`config.mk`:
```
export PLATFORM = ihp-sg13g2
export DESIGN_NAME = project_select_ctrl
export DESIGN_NICKNAME = d
export VERILOG_FILES = /design/src/rtl/project_select_pkg.sv /design/src/rtl/cfg_pin_debounce.sv /design/src/rtl/project_select_ctrl.sv
export SDC_FILE = /design/constraint.sdc
export NUM_CORES = 1
export LEC_CHECK = 0
export BUFFER_PORTS_ARGS = -buffer_cell sg13g2_buf_2
export CAP_MARGIN = 20
export CORE_MARGIN = 20
export CORE_UTILIZATION = 50
export DETAILED_ROUTE_END_ITERATION = 6
export HOLD_SLACK_MARGIN = 0.02
export MAX_ROUTING_LAYER = Metal4
export PLACE_DENSITY = 0.87
export SLEW_MARGIN = 20
export SYNTH_ARGS = -nofsm -noshare
export SYNTH_HDL_FRONTEND = slang
export SYNTH_SLANG_ARGS = --single-unit
export TNS_END_PERCENT = 20
```
`constraint.sdc`:
```
create_clock -name wb_clk_i -period 2.8 [get_ports wb_clk_i]
set_input_delay 0.56 -clock wb_clk_i [delete_from_list [all_inputs] [get_ports wb_clk_i]]
set_output_delay 0.56 -clock wb_clk_i [all_outputs]
set_load 0.05 [all_outputs]
```
`src/rtl/project_select_pkg.sv`:
```
// Shared types and register layout for the project select controller.
package project_select_pkg;

  typedef enum logic [1:0] {
    IDLE   = 2'd0,
    DRAIN  = 2'd1,
    SWAP   = 2'd2,
    RESUME = 2'd3
  } sel_state_t;

  // Bit positions inside the control/status register
  localparam int SEL_LSB  = 0;
  localparam int SRC_BIT  = 8;
  localparam int BUSY_BIT = 16;
  localparam int ACT_LSB  = 24;
  localparam int ERR_BIT  = 30;
  localparam int DONE_BIT = 31;

endpackage

```
`src/rtl/cfg_pin_debounce.sv`:
```
// Synchroniser plus stability counter for the raw select pins.
module cfg_pin_debounce #(
  parameter int WIDTH           = 2,
  parameter int SYNC_STAGES     = 2,
  parameter int DEBOUNCE_CYCLES = 16
) (
  input  logic             clk,
  input  logic             rst,
  input  logic [WIDTH-1:0] in,
  output logic [WIDTH-1:0] stable_o
);

  localparam int CNT_W = $clog2(DEBOUNCE_CYCLES + 1);

  logic [WIDTH-1:0] sync_q [SYNC_STAGES];
  logic [WIDTH-1:0] synced;
  logic [WIDTH-1:0] cand;
  logic [CNT_W-1:0] cnt;

  assign synced = sync_q[SYNC_STAGES-1];

  // cnt holds how many cycles synced has matched cand; any change restarts it at 1
  always_ff @(posedge clk) begin
    if (rst) begin
      for (int i = 0; i < SYNC_STAGES; i++) sync_q[i] <= '0;
      cand     <= '0;
      cnt      <= '0;
      stable_o <= '0;
    end else begin
      sync_q[0] <= in;
      for (int i = 1; i < SYNC_STAGES; i++) sync_q[i] <= sync_q[i-1];
      if (synced != cand) begin
        cand <= synced;
        cnt  <= CNT_W'(1);
      end else if (cand != stable_o) begin
        if (cnt >= CNT_W'(DEBOUNCE_CYCLES - 1)) stable_o <= cand;
        else                                     cnt      <= cnt + CNT_W'(1);
      end
    end
  end

endmodule

```
`src/rtl/project_select_ctrl.sv`:
```
// Active-project select with sequenced switching: drain, swap, resume.
module project_select_ctrl
  import project_select_pkg::*;
#(
  parameter int          USER_PROJECTS   = 4,
  parameter int          CFG_BITS        = 2,
  parameter logic [31:0] CFG_ADDRESS     = 32'h300FFFFC,
  parameter int          SYNC_STAGES     = 2,
  parameter int          DEBOUNCE_CYCLES = 16,
  parameter int          QUIET_CYCLES    = 8
) (
  input  logic                     wb_clk_i,
  input  logic                     wb_rst_i,
  input  logic                     wbs_stb_i,
  input  logic                     wbs_cyc_i,
  input  logic                     wbs_we_i,
  input  logic [3:0]               wbs_sel_i,
  input  logic [31:0]              wbs_dat_i,
  input  logic [31:0]              wbs_adr_i,
  output logic                     wbs_ack_o,
  output logic [31:0]              wbs_dat_o,
  input  logic [CFG_BITS-1:0]      cfg_pins_i,
  output logic [CFG_BITS-1:0]      active_sel_o,
  output logic [USER_PROJECTS-1:0] proj_rst_o,
  output logic                     outputs_quiet_o,
  output logic                     switch_busy_o,
  output logic                     irq_o
);

  localparam int QW = $clog2(QUIET_CYCLES + 1);

  sel_state_t                state, state_nxt;
  logic [QW-1:0]             qcnt, qcnt_nxt;
  logic [CFG_BITS-1:0]       target, target_nxt, active_nxt;
  logic [CFG_BITS-1:0]       sw_sel, pin_sel, req;
  logic                      src, done, err, req_valid, irq_nxt;
  logic [USER_PROJECTS-1:0]  proj_rst_nxt;
  logic                      wb_hit, wb_wr;
  logic [31:0]               reg_rd;
  logic                      unused_bits;

  cfg_pin_debounce #(
    .WIDTH           (CFG_BITS),
    .SYNC_STAGES     (SYNC_STAGES),
    .DEBOUNCE_CYCLES (DEBOUNCE_CYCLES)
  ) u_debounce (
    .clk      (wb_clk_i),
    .rst      (wb_rst_i),
    .in       (cfg_pins_i),
    .stable_o (pin_sel)
  );

  assign req       = src ? sw_sel : pin_sel;
  assign req_valid = 32'(req) < 32'(USER_PROJECTS);

  // Handshake: a request is stb&cyc at CFG_ADDRESS; ack rises the next cycle for exactly
  // one cycle (masking with ack forces a gap), and read data is valid only while ack is 1.
  assign wb_hit = wbs_stb_i & wbs_cyc_i & (wbs_adr_i == CFG_ADDRESS) & ~wbs_ack_o;
  assign wb_wr  = wb_hit & wbs_we_i;

  assign unused_bits = ^{wbs_dat_i, wbs_sel_i[1]};

  always_comb begin
    reg_rd                       = '0;
    reg_rd[SEL_LSB +: CFG_BITS]  = sw_sel;
    reg_rd[SRC_BIT]              = src;
    reg_rd[BUSY_BIT]             = switch_busy_o;
    reg_rd[ACT_LSB +: CFG_BITS]  = active_sel_o;
    reg_rd[ERR_BIT]              = err;
    reg_rd[DONE_BIT]             = done;
  end

  always_comb begin
    state_nxt  = state;
    qcnt_nxt   = qcnt;
    target_nxt = target;
    active_nxt = active_sel_o;
    irq_nxt    = 1'b0;
    case (state)
      IDLE: begin
        if (req_valid && (req != active_sel_o)) begin
          target_nxt = req;
          qcnt_nxt   = '0;
          state_nxt  = DRAIN;
        end
      end
      DRAIN: begin
        if (qcnt == QW'(QUIET_CYCLES - 1)) begin
          qcnt_nxt  = '0;
          state_nxt = SWAP;
        end else begin
          qcnt_nxt = qcnt + QW'(1);
        end
      end
      SWAP: begin
        active_nxt = target;
        qcnt_nxt   = '0;
        state_nxt  = RESUME;
      end
      RESUME: begin
        if (qcnt == QW'(QUIET_CYCLES - 1)) begin
          irq_nxt   = 1'b1;
          state_nxt = IDLE;
        end else begin
          qcnt_nxt = qcnt + QW'(1);
        end
      end
      default: state_nxt = IDLE;
    endcase
    // Outputs are derived from the next state so they register in step with it
    if ((state_nxt == DRAIN) || (state_nxt == SWAP)) proj_rst_nxt = '1;
    else proj_rst_nxt = ~(USER_PROJECTS'(1) << active_nxt);
  end

  always_ff @(posedge wb_clk_i) begin
    if (wb_rst_i) begin
      state           <= IDLE;
      qcnt            <= '0;
      target          <= '0;
      active_sel_o    <= '0;
      proj_rst_o      <= '1;
      outputs_quiet_o <= 1'b0;
      switch_busy_o   <= 1'b0;
      irq_o           <= 1'b0;
      sw_sel          <= '0;
      src             <= 1'b0;
      done            <= 1'b0;
      err             <= 1'b0;
      wbs_ack_o       <= 1'b0;
      wbs_dat_o       <= '0;
    end else begin
      state           <= state_nxt;
      qcnt            <= qcnt_nxt;
      target          <= target_nxt;
      active_sel_o    <= active_nxt;
      proj_rst_o      <= proj_rst_nxt;
      outputs_quiet_o <= (state_nxt != IDLE);
      switch_busy_o   <= (state_nxt != IDLE);
      irq_o           <= irq_nxt;
      wbs_ack_o       <= wb_hit;
      wbs_dat_o       <= wb_hit ? reg_rd : '0;
      if (wb_wr && wbs_sel_i[0]) sw_sel <= wbs_dat_i[SEL_LSB +: CFG_BITS];
      if (wb_wr && wbs_sel_i[2]) src    <= wbs_dat_i[SRC_BIT];
      // Hardware set beats a same-cycle W1C clear
      if (!req_valid)                                       err <= 1'b1;
      else if (wb_wr && wbs_sel_i[3] && wbs_dat_i[ERR_BIT]) err <= 1'b0;
      if (irq_nxt)                                           done <= 1'b1;
      else if (wb_wr && wbs_sel_i[3] && wbs_dat_i[DONE_BIT]) done <= 1'b0;
    end
  end

endmodule

```
## Yosys cells after proc, flatten, opt, wreduce, memory -nomap -nowiden

Memory sizes are Yosys's and may differ from the RTL's.
Index checks and enable logic that the tools add are counted.
Widths: inputs -> output; s select.

- Output and inout port bits: 42
- Register bits: 61
- RAM bits: 4
- Memories kept: 1

Memory list:

| name | words | bits a word | read ports | clocked after memory_dff | write ports | RTL line | text |
|---|---|---|---|---|---|---|---|
| u_debounce.sync_q | 2 | 2 | 2 | 0 | 2 | cfg_pin_debounce.sv:15 | `logic [WIDTH-1:0] sync_q [SYNC_STAGES];` |

- $add $sub $neg: 2
- Magnitude comparators: 1
- Multiplexer cells: 22
- Bitwise gates (word level): 11
- Shifts and indexed selects: 1
- Eq/ne operators: 13
- Reduce and logical (&&, ||, !) cells: 17

Operator list:

| cell | number |
|---|---|
| $eq 32x30->1 const B | 1 |
| $pmux 4 s4 | 1 |
| $mux 2 | 7 |
| $mux 4 | 3 |
| $mux 1 | 10 |
| $pmux 2 s4 | 1 |
| $reduce_and 2->1 | 4 |
| $eq 2x2->1 const B | 3 |
| $ne 2x2->1 | 3 |
| $reduce_bool 2->1 | 3 |
| $reduce_or 2->1 | 3 |
| $add 5x1->5 const B | 1 |
| $ge 5x4->1 const B | 1 |
| $add 4x1->4 const B | 1 |
| $and 1x1->1 | 4 |
| $eq 2x1->1 const B | 2 |
| $eq 4x3->1 const B | 1 |
| $logic_and 1x1->1 | 4 |
| $ne 2x2->1 const B | 2 |
| $not 1->1 | 4 |
| $not 4->4 | 1 |
| $shl 1x2->4 const A | 1 |
| $reduce_and 3->1 | 1 |
| $logic_not 2->1 | 1 |
| 3 further kinds | 4 |

## Longest topological paths before layout

Gate-level depths: netlist of run 1.

- Word-level depth: 8
- Mapped depth: 6
- Mapped depth without buffers: 5

## Hierarchy

From an unflattened synthesis of run 1, not the netlist that was laid out.

- Cells, all modules: 220
- Area total of the unflattened synthesis: 3683.2 sq um

By module, submodules not included:

| module | sequential area each (sq um) | area an instance (sq um) | instances | cells each |
|---|---|---|---|---|
| project_select_ctrl | 1371.7 | 2643.6 | 1 | 165 |
| cfg_pin_debounce | 636.9 | 1039.7 | 1 | 55 |

## Least setup slack after synthesis of run 1

Ideal clock, no wire load.

- Kind: input-to-reg
- Start: in wbs_adr_i[31]
- End: reg src
- Required time: 2.678 ns
- Arrival time: 1.398 ns
- Path buffers: 1
- Path slack: 1.280 ns
- Setup time: 0.122 ns
- Stages on the path: 6
- Cells stage by stage: nor4_2 nand4_1 or4_1 buf_4 nor3_1 mux2_1

- Cells in the longest elaborated chain, start to end: 5

Ends and longest elaborated chain:

| element | RTL line | text |
|---|---|---|
| start: declaration | project_select_ctrl.sv:19 | `input logic [31:0] wbs_adr_i,` |
| $eq 32x30->1 | project_select_ctrl.sv:58 | `assign wb_hit = wbs_stb_i & wbs_cyc_i & (wbs_adr_i == CFG_ADDRESS) & ~wbs_ack_o;` |
| $and 1x1->1 (2 in a row) | project_select_ctrl.sv:58 |  |
| $and 1x1->1 | project_select_ctrl.sv:59 | `assign wb_wr = wb_hit & wbs_we_i;` |
| $logic_and 1x1->1 | project_select_ctrl.sv:143 | `if (wb_wr && wbs_sel_i[2]) src <= wbs_dat_i[SRC_BIT];` |
| end signal: assignment | project_select_ctrl.sv:143 |  |
| end: declaration | project_select_ctrl.sv:36 | `logic src, done, err, req_valid, irq_nxt;` |

Every way passes these cells.
A chain may end at the register's enable or synchronous reset.

## Final worst setup path of run 1

Ends and elaborated chain as after synthesis.

==> results of run 1 <==
==> cells in the final DEF (no fill, tap or decap), types with 2 or more instances in the layout <==
cell type,instances
and4_1,2
dfrbpq_1,41
tiehi,41
xnor2_1,5
buf_4,9
tielo,25
nor2b_1,19
nand2_1,15
and3_1,2
mux2_1,7
a21oi_1,9
xor2_1,4
nor2_1,13
nor3_1,9
nand2b_1,4
buf_2,62
and2_1,6
o21ai_1,5
nand3_1,4
nor3_2,3
buf_1,5
inv_1,17
a22oi_1,2
a221oi_1,3
nand4_1,7
==> metal layers <==
layer	wire length, µm	part of all wire (%)	track usage [%]
Metal4	54	0.83	0
Metal5	0	0	-
Metal2	3530	54	15.2
Metal3	2920	45	9.07
==> Yosys cell counts, drive strengths merged (4+ instances only) <==
master / number
nand2: 15
xor2: 4
nand4: 7
buf: 31
dfrbpq: 41
xnor2: 5
nand2b: 4
and2: 6
inv: 10
mux2: 8
a21oi: 9
nand3: 4
nor2: 13
o21ai: 5
nor3: 12
nor2b: 19
==> power by group through the flow <==
stage	sequential, W	combinational (W)	clock [W]
floorplan	0.000802	0.0000586	0
CTS	0.000792	0.0000774	0.000264
global route	0.000791	0.0000865	0.000287
detailed placement	0.000802	0.0000772	0
finish	0.000792	0.0000801	0.000254
global placement	0.000801	0.0000761	0
==> kinds of logic (layout without fill, tap and decap cells) <==
| group | after synthesis | after routing | share of synthesized area (%) |
|---|---|---|---|
| XOR/XNOR | 9 | 9 | 3.61 |
| multiplexers | 8 | 8 | 4.07 |
| buffers and inverters | 41 | 93 | 7.93 |
| AO/OA/AOI/OAI | 20 | 20 | 5.67 |
| other | 2 | 66 | 0.402 |
| flip-flops | 41 | 41 | 55.6 |
| AND/OR/NAND/NOR | 88 | 88 | 22.7 |
==> per-stage QoR <==
| stage | utilization (%) | hold WS [ns] | instances | total power, W | setup slack, ns |
|---|---|---|---|---|---|
| CTS | 68.8 | 0.266 | 325 | 0.00113 | 1.36 |
| floorplan | - | 0.246 | 273 | 0.000861 | 1.28 |
| global placement | 66.3 | 0.249 | 309 | 0.000878 | 1.12 |
| global route | 68.8 | 0.273 | 325 | 0.00116 | 1.29 |
| finish | 68.8 | 0.261 | 325 | 0.00113 | 1.34 |
| detailed placement | 66.3 | 0.255 | 309 | 0.000879 | 1.11 |
==> sequential cells by signal (all words and copies together) (netlist names), 2 cells and up <==
signal,flops
wbs_dat_o,7
active_sel_o,2
u_debounce.cand,2
u_debounce.cnt,5
u_debounce.sync_q,4
u_debounce.stable_o,2
proj_rst_o,4
state,2
sw_sel,2
qcnt,4
target,2
==> how the worst min path moves through the flow <==
stage,endpoint,from,cells past startpoint
after floorplan,u_debounce.sync_q[0][2]$_SDFF_PP0_,u_debounce.sync_q[0][0]$_SDFF_PP0_,1
after global placement,u_debounce.sync_q[0][3]$_SDFF_PP0_,u_debounce.sync_q[0][1]$_SDFF_PP0_,1
after detailed placement,u_debounce.sync_q[0][3]$_SDFF_PP0_,u_debounce.sync_q[0][1]$_SDFF_PP0_,1
after CTS,u_debounce.sync_q[0][2]$_SDFF_PP0_,u_debounce.sync_q[0][0]$_SDFF_PP0_,1
after global routing,u_debounce.sync_q[0][3]$_SDFF_PP0_,u_debounce.sync_q[0][1]$_SDFF_PP0_,1
final,u_debounce.sync_q[0][2]$_SDFF_PP0_,u_debounce.sync_q[0][0]$_SDFF_PP0_,1
==> cell type report <==
cell class                 count  share of cell area [%]
sequential                    41                    43.5
multi-input combinational    125                    28.3
timing repair buffer          67                    13.0
tie                           66                    10.4
clock buffer                   9                    2.83
inverter                      10                    1.18
clock inverter                 7                   0.826
==> worst max-delay path: stages <==
cell and delay (ns):
buf_2 0.06, nor4_2 0.13, nand4_1 0.14, or4_1 0.31, nor3_1 0.17, mux2_1 0.20
==> out/results.ini, run 1 <==
[outcome]
status = finished clean

[clock_network]
cts_buffer_depth = 2
cts.sinks = 41
h-tree-depth = 3
path_clk_slew_ns = 0.05
cts_resized = 0
cts_hold_buf = 0
cts_buffers = 9
cts_tree = built
clock-root-buffer = buf_4
insertion_delay_ns = 0.22
post-cts-setup-buffers = 0

[worst_hold_path]
min_path_type = register to register

[pwr]
combPwrFrac_pct = 7.1
power_per_cell_area_nw_per_um2 = 244
power_switching_w = 0.000187
swShare_pct = 16.6
vdd_ir_drop_max_uv = 1220
p_int_w = 0.000939
p_leak_nw = 151
seq_power_share_pct = 70.3
p_clk_share_pct = 22.6

[timing]
fmax_mhz = 685
finalSetupViolCount = 0
timing.setup.tns_ns = 0
slew_headroom_pct = 86.3
maxSlewViolCount = 0
drv_fanout = 0
period_share_pct = 52.2
hold_violations = 0
skew_ns = 0.00639
layout_min_cycle_time_ns = 1.46
grt_setup_unrepaired = no
worst_slew_pin_slew_ns = 0.342

[yosys]
netlist.area_leader.share_pct = 55.6
ys_seq_area_share_pct = 55.6
synthesis.instances = 209
yosysWarnings = 1
postSynthAreaPerCell_um2 = 17.3
synthDistinctLibCells = 30
synth_ff_type = dfrbpq_1
synth_largest_area_cell = dfrbpq_1
synth_area_um2 = 3610
synth-seq-cells = 41
synth_area_leaders = dfrbpq_1 56%, buf_1 6.0%, nor2b_1 4.8%

[floorplanning]
dieArea_um2 = 15600
coreArea_um2 = 6710
row_count = 21
die_w_um = 125
n_tap_cell = 0
boundaryPins = 117
die_height_um = 125
start_util_pct = 53.9

[final_layout]
antenna_cells = 0
drive_above_1_share_pct = 23.4
area_delta_synth_final_pct = 27.7
seq_area_um2 = 2010
nets = 395
n_fill_cell = 340
stdcell_area_um2 = 4610
multiInputGateArea_um2 = 1300

[critical_path]
crit_arrival_ns = 1.56
reg2reg_to = qcnt[1]$_SDFFE_PP0P_
worstSetupEndpointType = register
cp_max_fo = 5
reg2reg_slack_ns = 1.46
critical_path.endpoint = src$_SDFFE_PP0P_
cp.required_ns = 2.90
reg2reg_from = src$_SDFFE_PP0P_
cp-start-kind = input pin
worstSetupStartpoint = wbs_adr_i[31]
critPathKind = input pin to register
reg2reg_depth = 5

[drt]
wire_per_inst_um = 20.0
drtIter0Drc = 59
first_pass_iters = 4
viasPerCell = 4.52
final_antenna_net_count = 0
routed_wl_um = 6510
drc = 0
vias = 1468

[global_route]
antenna_found_initial = 0
grt_pass1_wl_um = 9940
grt_pass1_vias = 1544
grtUsageTotal_pct = 8.18
grt_max_degree = 9
gr-total-overflow = 0

[place]
place.gp.congestion = 0.726
placed_area_um2 = 4450
dpl.hpwl_um = 5480
portBuffers = 62

[job]
maxCapViolCount = 0

(Power assumes the default switching activity.)
==> run 2, diff against run 1 <==
--- a/config.mk
+++ b/config.mk
@@ -8,11 +8,11 @@
 export BUFFER_PORTS_ARGS = -buffer_cell sg13g2_buf_2
 export CAP_MARGIN = 20
 export CORE_MARGIN = 20
-export CORE_UTILIZATION = 50
+export CORE_UTILIZATION = 42
 export DETAILED_ROUTE_END_ITERATION = 6
 export HOLD_SLACK_MARGIN = 0.02
 export MAX_ROUTING_LAYER = Metal4
-export PLACE_DENSITY = 0.87
+export PLACE_DENSITY = 0.78
 export SLEW_MARGIN = 20
 export SYNTH_ARGS = -nofsm -noshare
 export SYNTH_HDL_FRONTEND = slang
==> constraint.sdc (replaced) <==
create_clock -name wb_clk_i -period 1.3 [get_ports wb_clk_i]
set_input_delay 0.26 -clock wb_clk_i [delete_from_list [all_inputs] [get_ports wb_clk_i]]
set_output_delay 0.26 -clock wb_clk_i [all_outputs]
set_load 0.05 [all_outputs]
==> run 2 against run 1 <==
  * Sequential power rose by 120%
  * Flip-flop and latch count did not move
  * Worst setup slack got worse by 1.2 ns
  * Largest cell class unchanged
==> out/results.ini, run 2 (synthesized netlist as in run 1, its figures left out) <==
[outcome]
status = finished clean

[final_layout]
mostFrequentLayoutCell = buf_2
fin_util_pct = 58.1
largest_register_ffs = 7
nets = 399
top_register = wbs_dat_o
antenna_cells = 0
n_fill_cell = 440
drive_above_1_share_pct = 23.7
layout_common_cells = 63 x buf_2, 41 x dfrbpq_1, 41 x tiehi
largestRegisters = wbs_dat_o x7, u_debounce.cnt x5
stdcell_area_um2 = 4650
area_delta_synth_final_pct = 28.7

[critical_path]
critical_path.endpoint = qcnt[2]$_SDFFE_PP0P_
cp-start-kind = register
reg2reg_from = src$_SDFFE_PP0P_
critPathKind = register to register
reg2reg_depth = 6
worstSetupEndpointType = register
cp.required_ns = 1.38
reg2reg_slack_ns = 0.14
crit_arrival_ns = 1.25
reg2reg_to = qcnt[2]$_SDFFE_PP0P_
cp_max_fo = 7
worstSetupStartpoint = src$_SDFFE_PP0P_

[drt]
wl_metal4_um = 72
wl_metal3_um = 3240
top_layer_used = Metal4
final_antenna_net_count = 0
drt-metal2-wl_um = 3410
drc = 0
drtIter0Drc = 66
viasPerCell = 4.60
routed_wl_um = 6720
wire_per_inst_um = 20.4
first_pass_iters = 5
vias = 1512

[global_route]
gr-total-overflow = 0
grtUsageTotal_pct = 7.57
grt_pass1_vias = 1649
grt_max_degree = 9
grt_pass1_wl_um = 10200
antenna_found_initial = 0

[pwr]
combPwrFrac_pct = 7.1
power_per_cell_area_nw_per_um2 = 522
swShare_pct = 16.7
p_leak_nw = 228
p_clk_share_pct = 22.7
power_switching_w = 0.000407
seq_power_share_pct = 70.2
vdd_ir_drop_max_uv = 3170
p_int_w = 0.00202

[timing]
grt_setup_unrepaired = no
maxSlewViolCount = 0
period_share_pct = 89.6
hold_violations = 0
slew_headroom_pct = 92.8
fmax_mhz = 859
skew_ns = 0.00373
worst_slew_pin_slew_ns = 0.181
finalSetupViolCount = 0
drv_fanout = 0
layout_min_cycle_time_ns = 1.16

[clock_network]
cts_buffer_depth = 2
cts_tree = built
path_clk_slew_ns = 0.04
post-cts-setup-buffers = 0
cts_buffers = 9
h-tree-depth = 3
cts.sinks = 41
insertion_delay_ns = 0.23
clock-root-buffer = buf_4

[job]
maxCapViolCount = 0

[floorplanning]
dieArea_um2 = 17600
row_count = 23
coreArea_um2 = 8010
die_height_um = 133
n_tap_cell = 0
die_w_um = 133
boundaryPins = 117
start_util_pct = 45.1

[place]
dpl.hpwl_um = 5660
place.gp.congestion = 0.736
placed_area_um2 = 4470
portBuffers = 62

[worst_hold_path]
min_path_type = input pin to register

## run 2: cell count changes in the layout (fill, tap and decap cells not counted)
cell,previous run,this run
buf_1,5,8
buf_2,62,63
nor3_1,9,8
nor3_2,3,4
## run 2: cell type report
cell class / count / area, µm² / area share [%]
tie: 66 / 479 / 10.3
multi-input combinational: 125 / 1310 / 28.2
timing repair buffer: 71 / 630 / 13.5
clock inverter: 7 / 38.1 / 0.819
inverter: 10 / 54.4 / 1.17
clock buffer: 9 / 131 / 2.81
sequential: 41 / 2010 / 43.2
## run 2: timing repair
item | in CTS | in global routing
hold buffers | 0 | 0
gates resized for setup | 0 | 2
endpoints found under the setup margin | 0 | 4
## run 2: through the flow
stage	instances	TNS, ns	setup slack [ns]	hold WS, ns	total power, W
final	329	0	0.136	0.181	0.00243
after global routing	329	0	0.0373	0.157	0.00252
after CTS	329	0	0.0651	0.164	0.00245
after detailed placement	313	-0.625	-0.0828	0.256	0.00189
after global placement	313	-0.475	-0.0675	0.249	0.00189
after floorplan	273	0	0.0800	0.246	0.00185
## run 2: critical path, stage by stage (launching register included)
cell and delay (ns):
dfrbpq_1 0.23, mux2_1 0.22, xnor2_1 0.13, nand4_1 0.07
buf_2 0.12, nand3_1 0.11, a221oi_1 0.15
## run 2: per-layer routing
layer / up-vias / track usage (%)
Metal5: - / -
Metal4: 0 / 0
Metal2: 624 / 12.7
Metal1: 873 / -
Metal3: 15 / 9.40
## run 2: how the worst min path moves through the flow
stage	startpoint	to	slack (ns)	depth (start not counted)
6_report	cfg_pins_i[1]	u_debounce.sync_q[0][1]$_SDFF_PP0_	0.18	2
5_1_grt	cfg_pins_i[0]	u_debounce.sync_q[0][0]$_SDFF_PP0_	0.16	2
4_1_cts	cfg_pins_i[1]	u_debounce.sync_q[0][1]$_SDFF_PP0_	0.16	2
3_5_place_dp	u_debounce.sync_q[0][1]$_SDFF_PP0_	u_debounce.sync_q[0][3]$_SDFF_PP0_	0.26	1
3_3_place_gp	u_debounce.sync_q[0][1]$_SDFF_PP0_	u_debounce.sync_q[0][3]$_SDFF_PP0_	0.25	1
2_1_floorplan	u_debounce.sync_q[0][0]$_SDFF_PP0_	u_debounce.sync_q[0][2]$_SDFF_PP0_	0.25	1
## run 2: power by group through the flow
stage,clock network (W),registers [W],logic [W]
floorplan,0,0.00173,0.000126
global placement,0,0.00173,0.000164
detailed placement,0,0.00173,0.000166
CTS,0.000578,0.00170,0.000167
global route,0.000627,0.00170,0.000187
finish,0.000552,0.00171,0.000173
==> run 3, diff against run 2 <==
--- a/config.mk
+++ b/config.mk
@@ -8,11 +8,11 @@
 export BUFFER_PORTS_ARGS = -buffer_cell sg13g2_buf_2
 export CAP_MARGIN = 20
 export CORE_MARGIN = 20
-export CORE_UTILIZATION = 42
+export CORE_UTILIZATION = 50
 export DETAILED_ROUTE_END_ITERATION = 6
 export HOLD_SLACK_MARGIN = 0.02
 export MAX_ROUTING_LAYER = Metal4
-export PLACE_DENSITY = 0.78
+export PLACE_DENSITY = 0.87
 export SLEW_MARGIN = 20
 export SYNTH_ARGS = -nofsm -noshare
 export SYNTH_HDL_FRONTEND = slang
==> constraint.sdc (replaced) <==
create_clock -name wb_clk_i -period 1.4 [get_ports wb_clk_i]
set_input_delay 0.28 -clock wb_clk_i [delete_from_list [all_inputs] [get_ports wb_clk_i]]
set_output_delay 0.28 -clock wb_clk_i [all_outputs]
set_load 0.05 [all_outputs]
==> run 3 against run 2 <==
  * Clock power fell by 6.5%
  * Worst setup slack gained 0.095 ns
  * First-iteration DRC count is 21% lower
  * Sequential power decreased by 8%
  * Critical path type is now input pin to register
  * Critical path depth stayed put
  * Design area fell by 0.19%
  * Die area fell by 11%
  * Routed wire length down 3.7%
  * Clock skew is 0.0020 ns higher
  * Combinational power down 8%
==> out/results.ini, run 3 (synthesized netlist as in run 1, its figures left out) <==
[pwr]
power_switching_w = 0.000381
combPwrFrac_pct = 7.1
vdd_ir_drop_max_uv = 1950
swShare_pct = 16.8
p_int_w = 0.00188
seq_power_share_pct = 70.1
power_per_cell_area_nw_per_um2 = 487
p_clk_share_pct = 22.8
p_total_w = 0.00226
p_leak_nw = 151

[clock_network]
cts.sinks = 41
post-cts-setup-buffers = 0
cts_resized = 0
cts_buffers = 9
h-tree-depth = 3
insertion_delay_ns = 0.23
cts_tree = built
path_clk_slew_ns = 0.04
clock-root-buffer = buf_4
cts_hold_buf = 0
cts_buffer_depth = 2

[final_layout]
fin_util_pct = 69.2
area_delta_synth_final_pct = 28.5
layout_common_cells = 62 x buf_2, 41 x dfrbpq_1, 41 x tiehi
top_register = wbs_dat_o
stdcell_area_um2 = 4640
nets = 399
antenna_cells = 0
mostFrequentLayoutCell = buf_2
largestRegisters = wbs_dat_o x7, u_debounce.cnt x5
largest_register_ffs = 7
drive_above_1_share_pct = 23.1

[timing]
whs_ns = 0.202
drv_fanout = 0
skew_ns = 0.00570
fmax_mhz = 855
fin_ws_ns = 0.230
period_share_pct = 83.5
slew_headroom_pct = 88.9
worst_slew_pin_slew_ns = 0.278
hold_violations = 0
grt_setup_unrepaired = no
finalSetupViolCount = 0
maxSlewViolCount = 0
layout_min_cycle_time_ns = 1.17

[floorplanning]
boundaryPins = 117
start_util_pct = 53.9
dieArea_um2 = 15600
die_w_um = 125
coreArea_um2 = 6710
row_count = 21
n_tap_cell = 0
die_height_um = 125

[place]
place.gp.congestion = 0.727
dpl.hpwl_um = 5450
portBuffers = 62
dpl_worst_slack_ns = -0.00579
placed_area_um2 = 4470

[drt]
vias = 1498
viasPerCell = 4.55
wire_per_inst_um = 19.7
final_antenna_net_count = 0
drtIter0Drc = 52
drc = 0
routed_wl_um = 6470
first_pass_iters = 4

[outcome]
status = finished clean

[critical_path]
cp_max_fo = 5
cp_cell_sequence = buf_2, nor4_2, nand4_1, or4_1, nor3_1, mux2_1
cp-start-kind = input pin
cp.required_ns = 1.51
reg2reg_slack_ns = 0.23
critPathKind = input pin to register
max_stage_delay_ns = 0.31
crit_arrival_ns = 1.28
cp_slowest_cell = or4_1
worstSetupEndpointType = register

[global_route]
antenna_found_initial = 0
grt_pass1_vias = 1670
grtUsageTotal_pct = 8.42
grt_pass1_wl_um = 10300
grt_max_degree = 9
gr-total-overflow = 0

[worst_hold_path]
min_path_type = input pin to register

[job]
maxCapViolCount = 0

==> run 3: power by group through the flow <==
stage | sequential (W) | combinational, W | clock, W
final | 0.00158 | 0.000160 | 0.000516
after global routing | 0.00158 | 0.000174 | 0.000590
after detailed placement | 0.00160 | 0.000154 | 0
after CTS | 0.00158 | 0.000154 | 0.000538
after floorplan | 0.00160 | 0.000117 | 0
after global placement | 0.00160 | 0.000152 | 0
==> run 3: final cells by class <==
type | instances | area (µm²)
Tie cell | 66 | 479
Clock inverter | 7 | 38.1
Timing Repair Buffer | 71 | 628
Fill cell | 332 | 2060
Sequential cell | 41 | 2010
Inverter | 10 | 54.4
Multi-Input combinational cell | 125 | 1300
Clock buffer | 9 | 131
==> run 3: layer usage <==
metal | share of wire, % | vias to the layer above | wire length (µm) | global-route usage [%]
Metal1 | - | 874 | - | -
Metal2 | 53 | 616 | 3450 | 14.3
Metal3 | 46 | 8 | 2980 | 10.3
Metal4 | 0.62 | 0 | 40 | 0
Metal5 | 0 | - | 0 | -
==> run 3: worst paths after layout <==
kind                                      startpoint                            endpoint  depth (start not counted)
setup / recovery                       wbs_adr_i[31]                    src$_SDFFE_PP0P_                          6
setup reg to reg                    src$_SDFFE_PP0P_                qcnt[2]$_SDFFE_PP0P_                          6
hold / removal                         cfg_pins_i[1]  u_debounce.sync_q[0][1]$_SDFF_PP0_                          2
hold reg to reg   u_debounce.sync_q[0][1]$_SDFF_PP0_  u_debounce.sync_q[0][3]$_SDFF_PP0_                          1
==> run 3: metrics by stage <==
stage,setup TNS [ns],instances
6_report,0,329
2_1_floorplan,0,273
3_5_place_dp,-0.0119,313
4_1_cts,0,329
3_3_place_gp,0,313
5_1_grt,0,329
==> run 3: worst max-delay path: cells and delay by family <==
kind                   cells  cell delay [ns]
and+or+nand+nor            4             0.75
muxes                      1             0.19
buffers and inverters      1             0.06
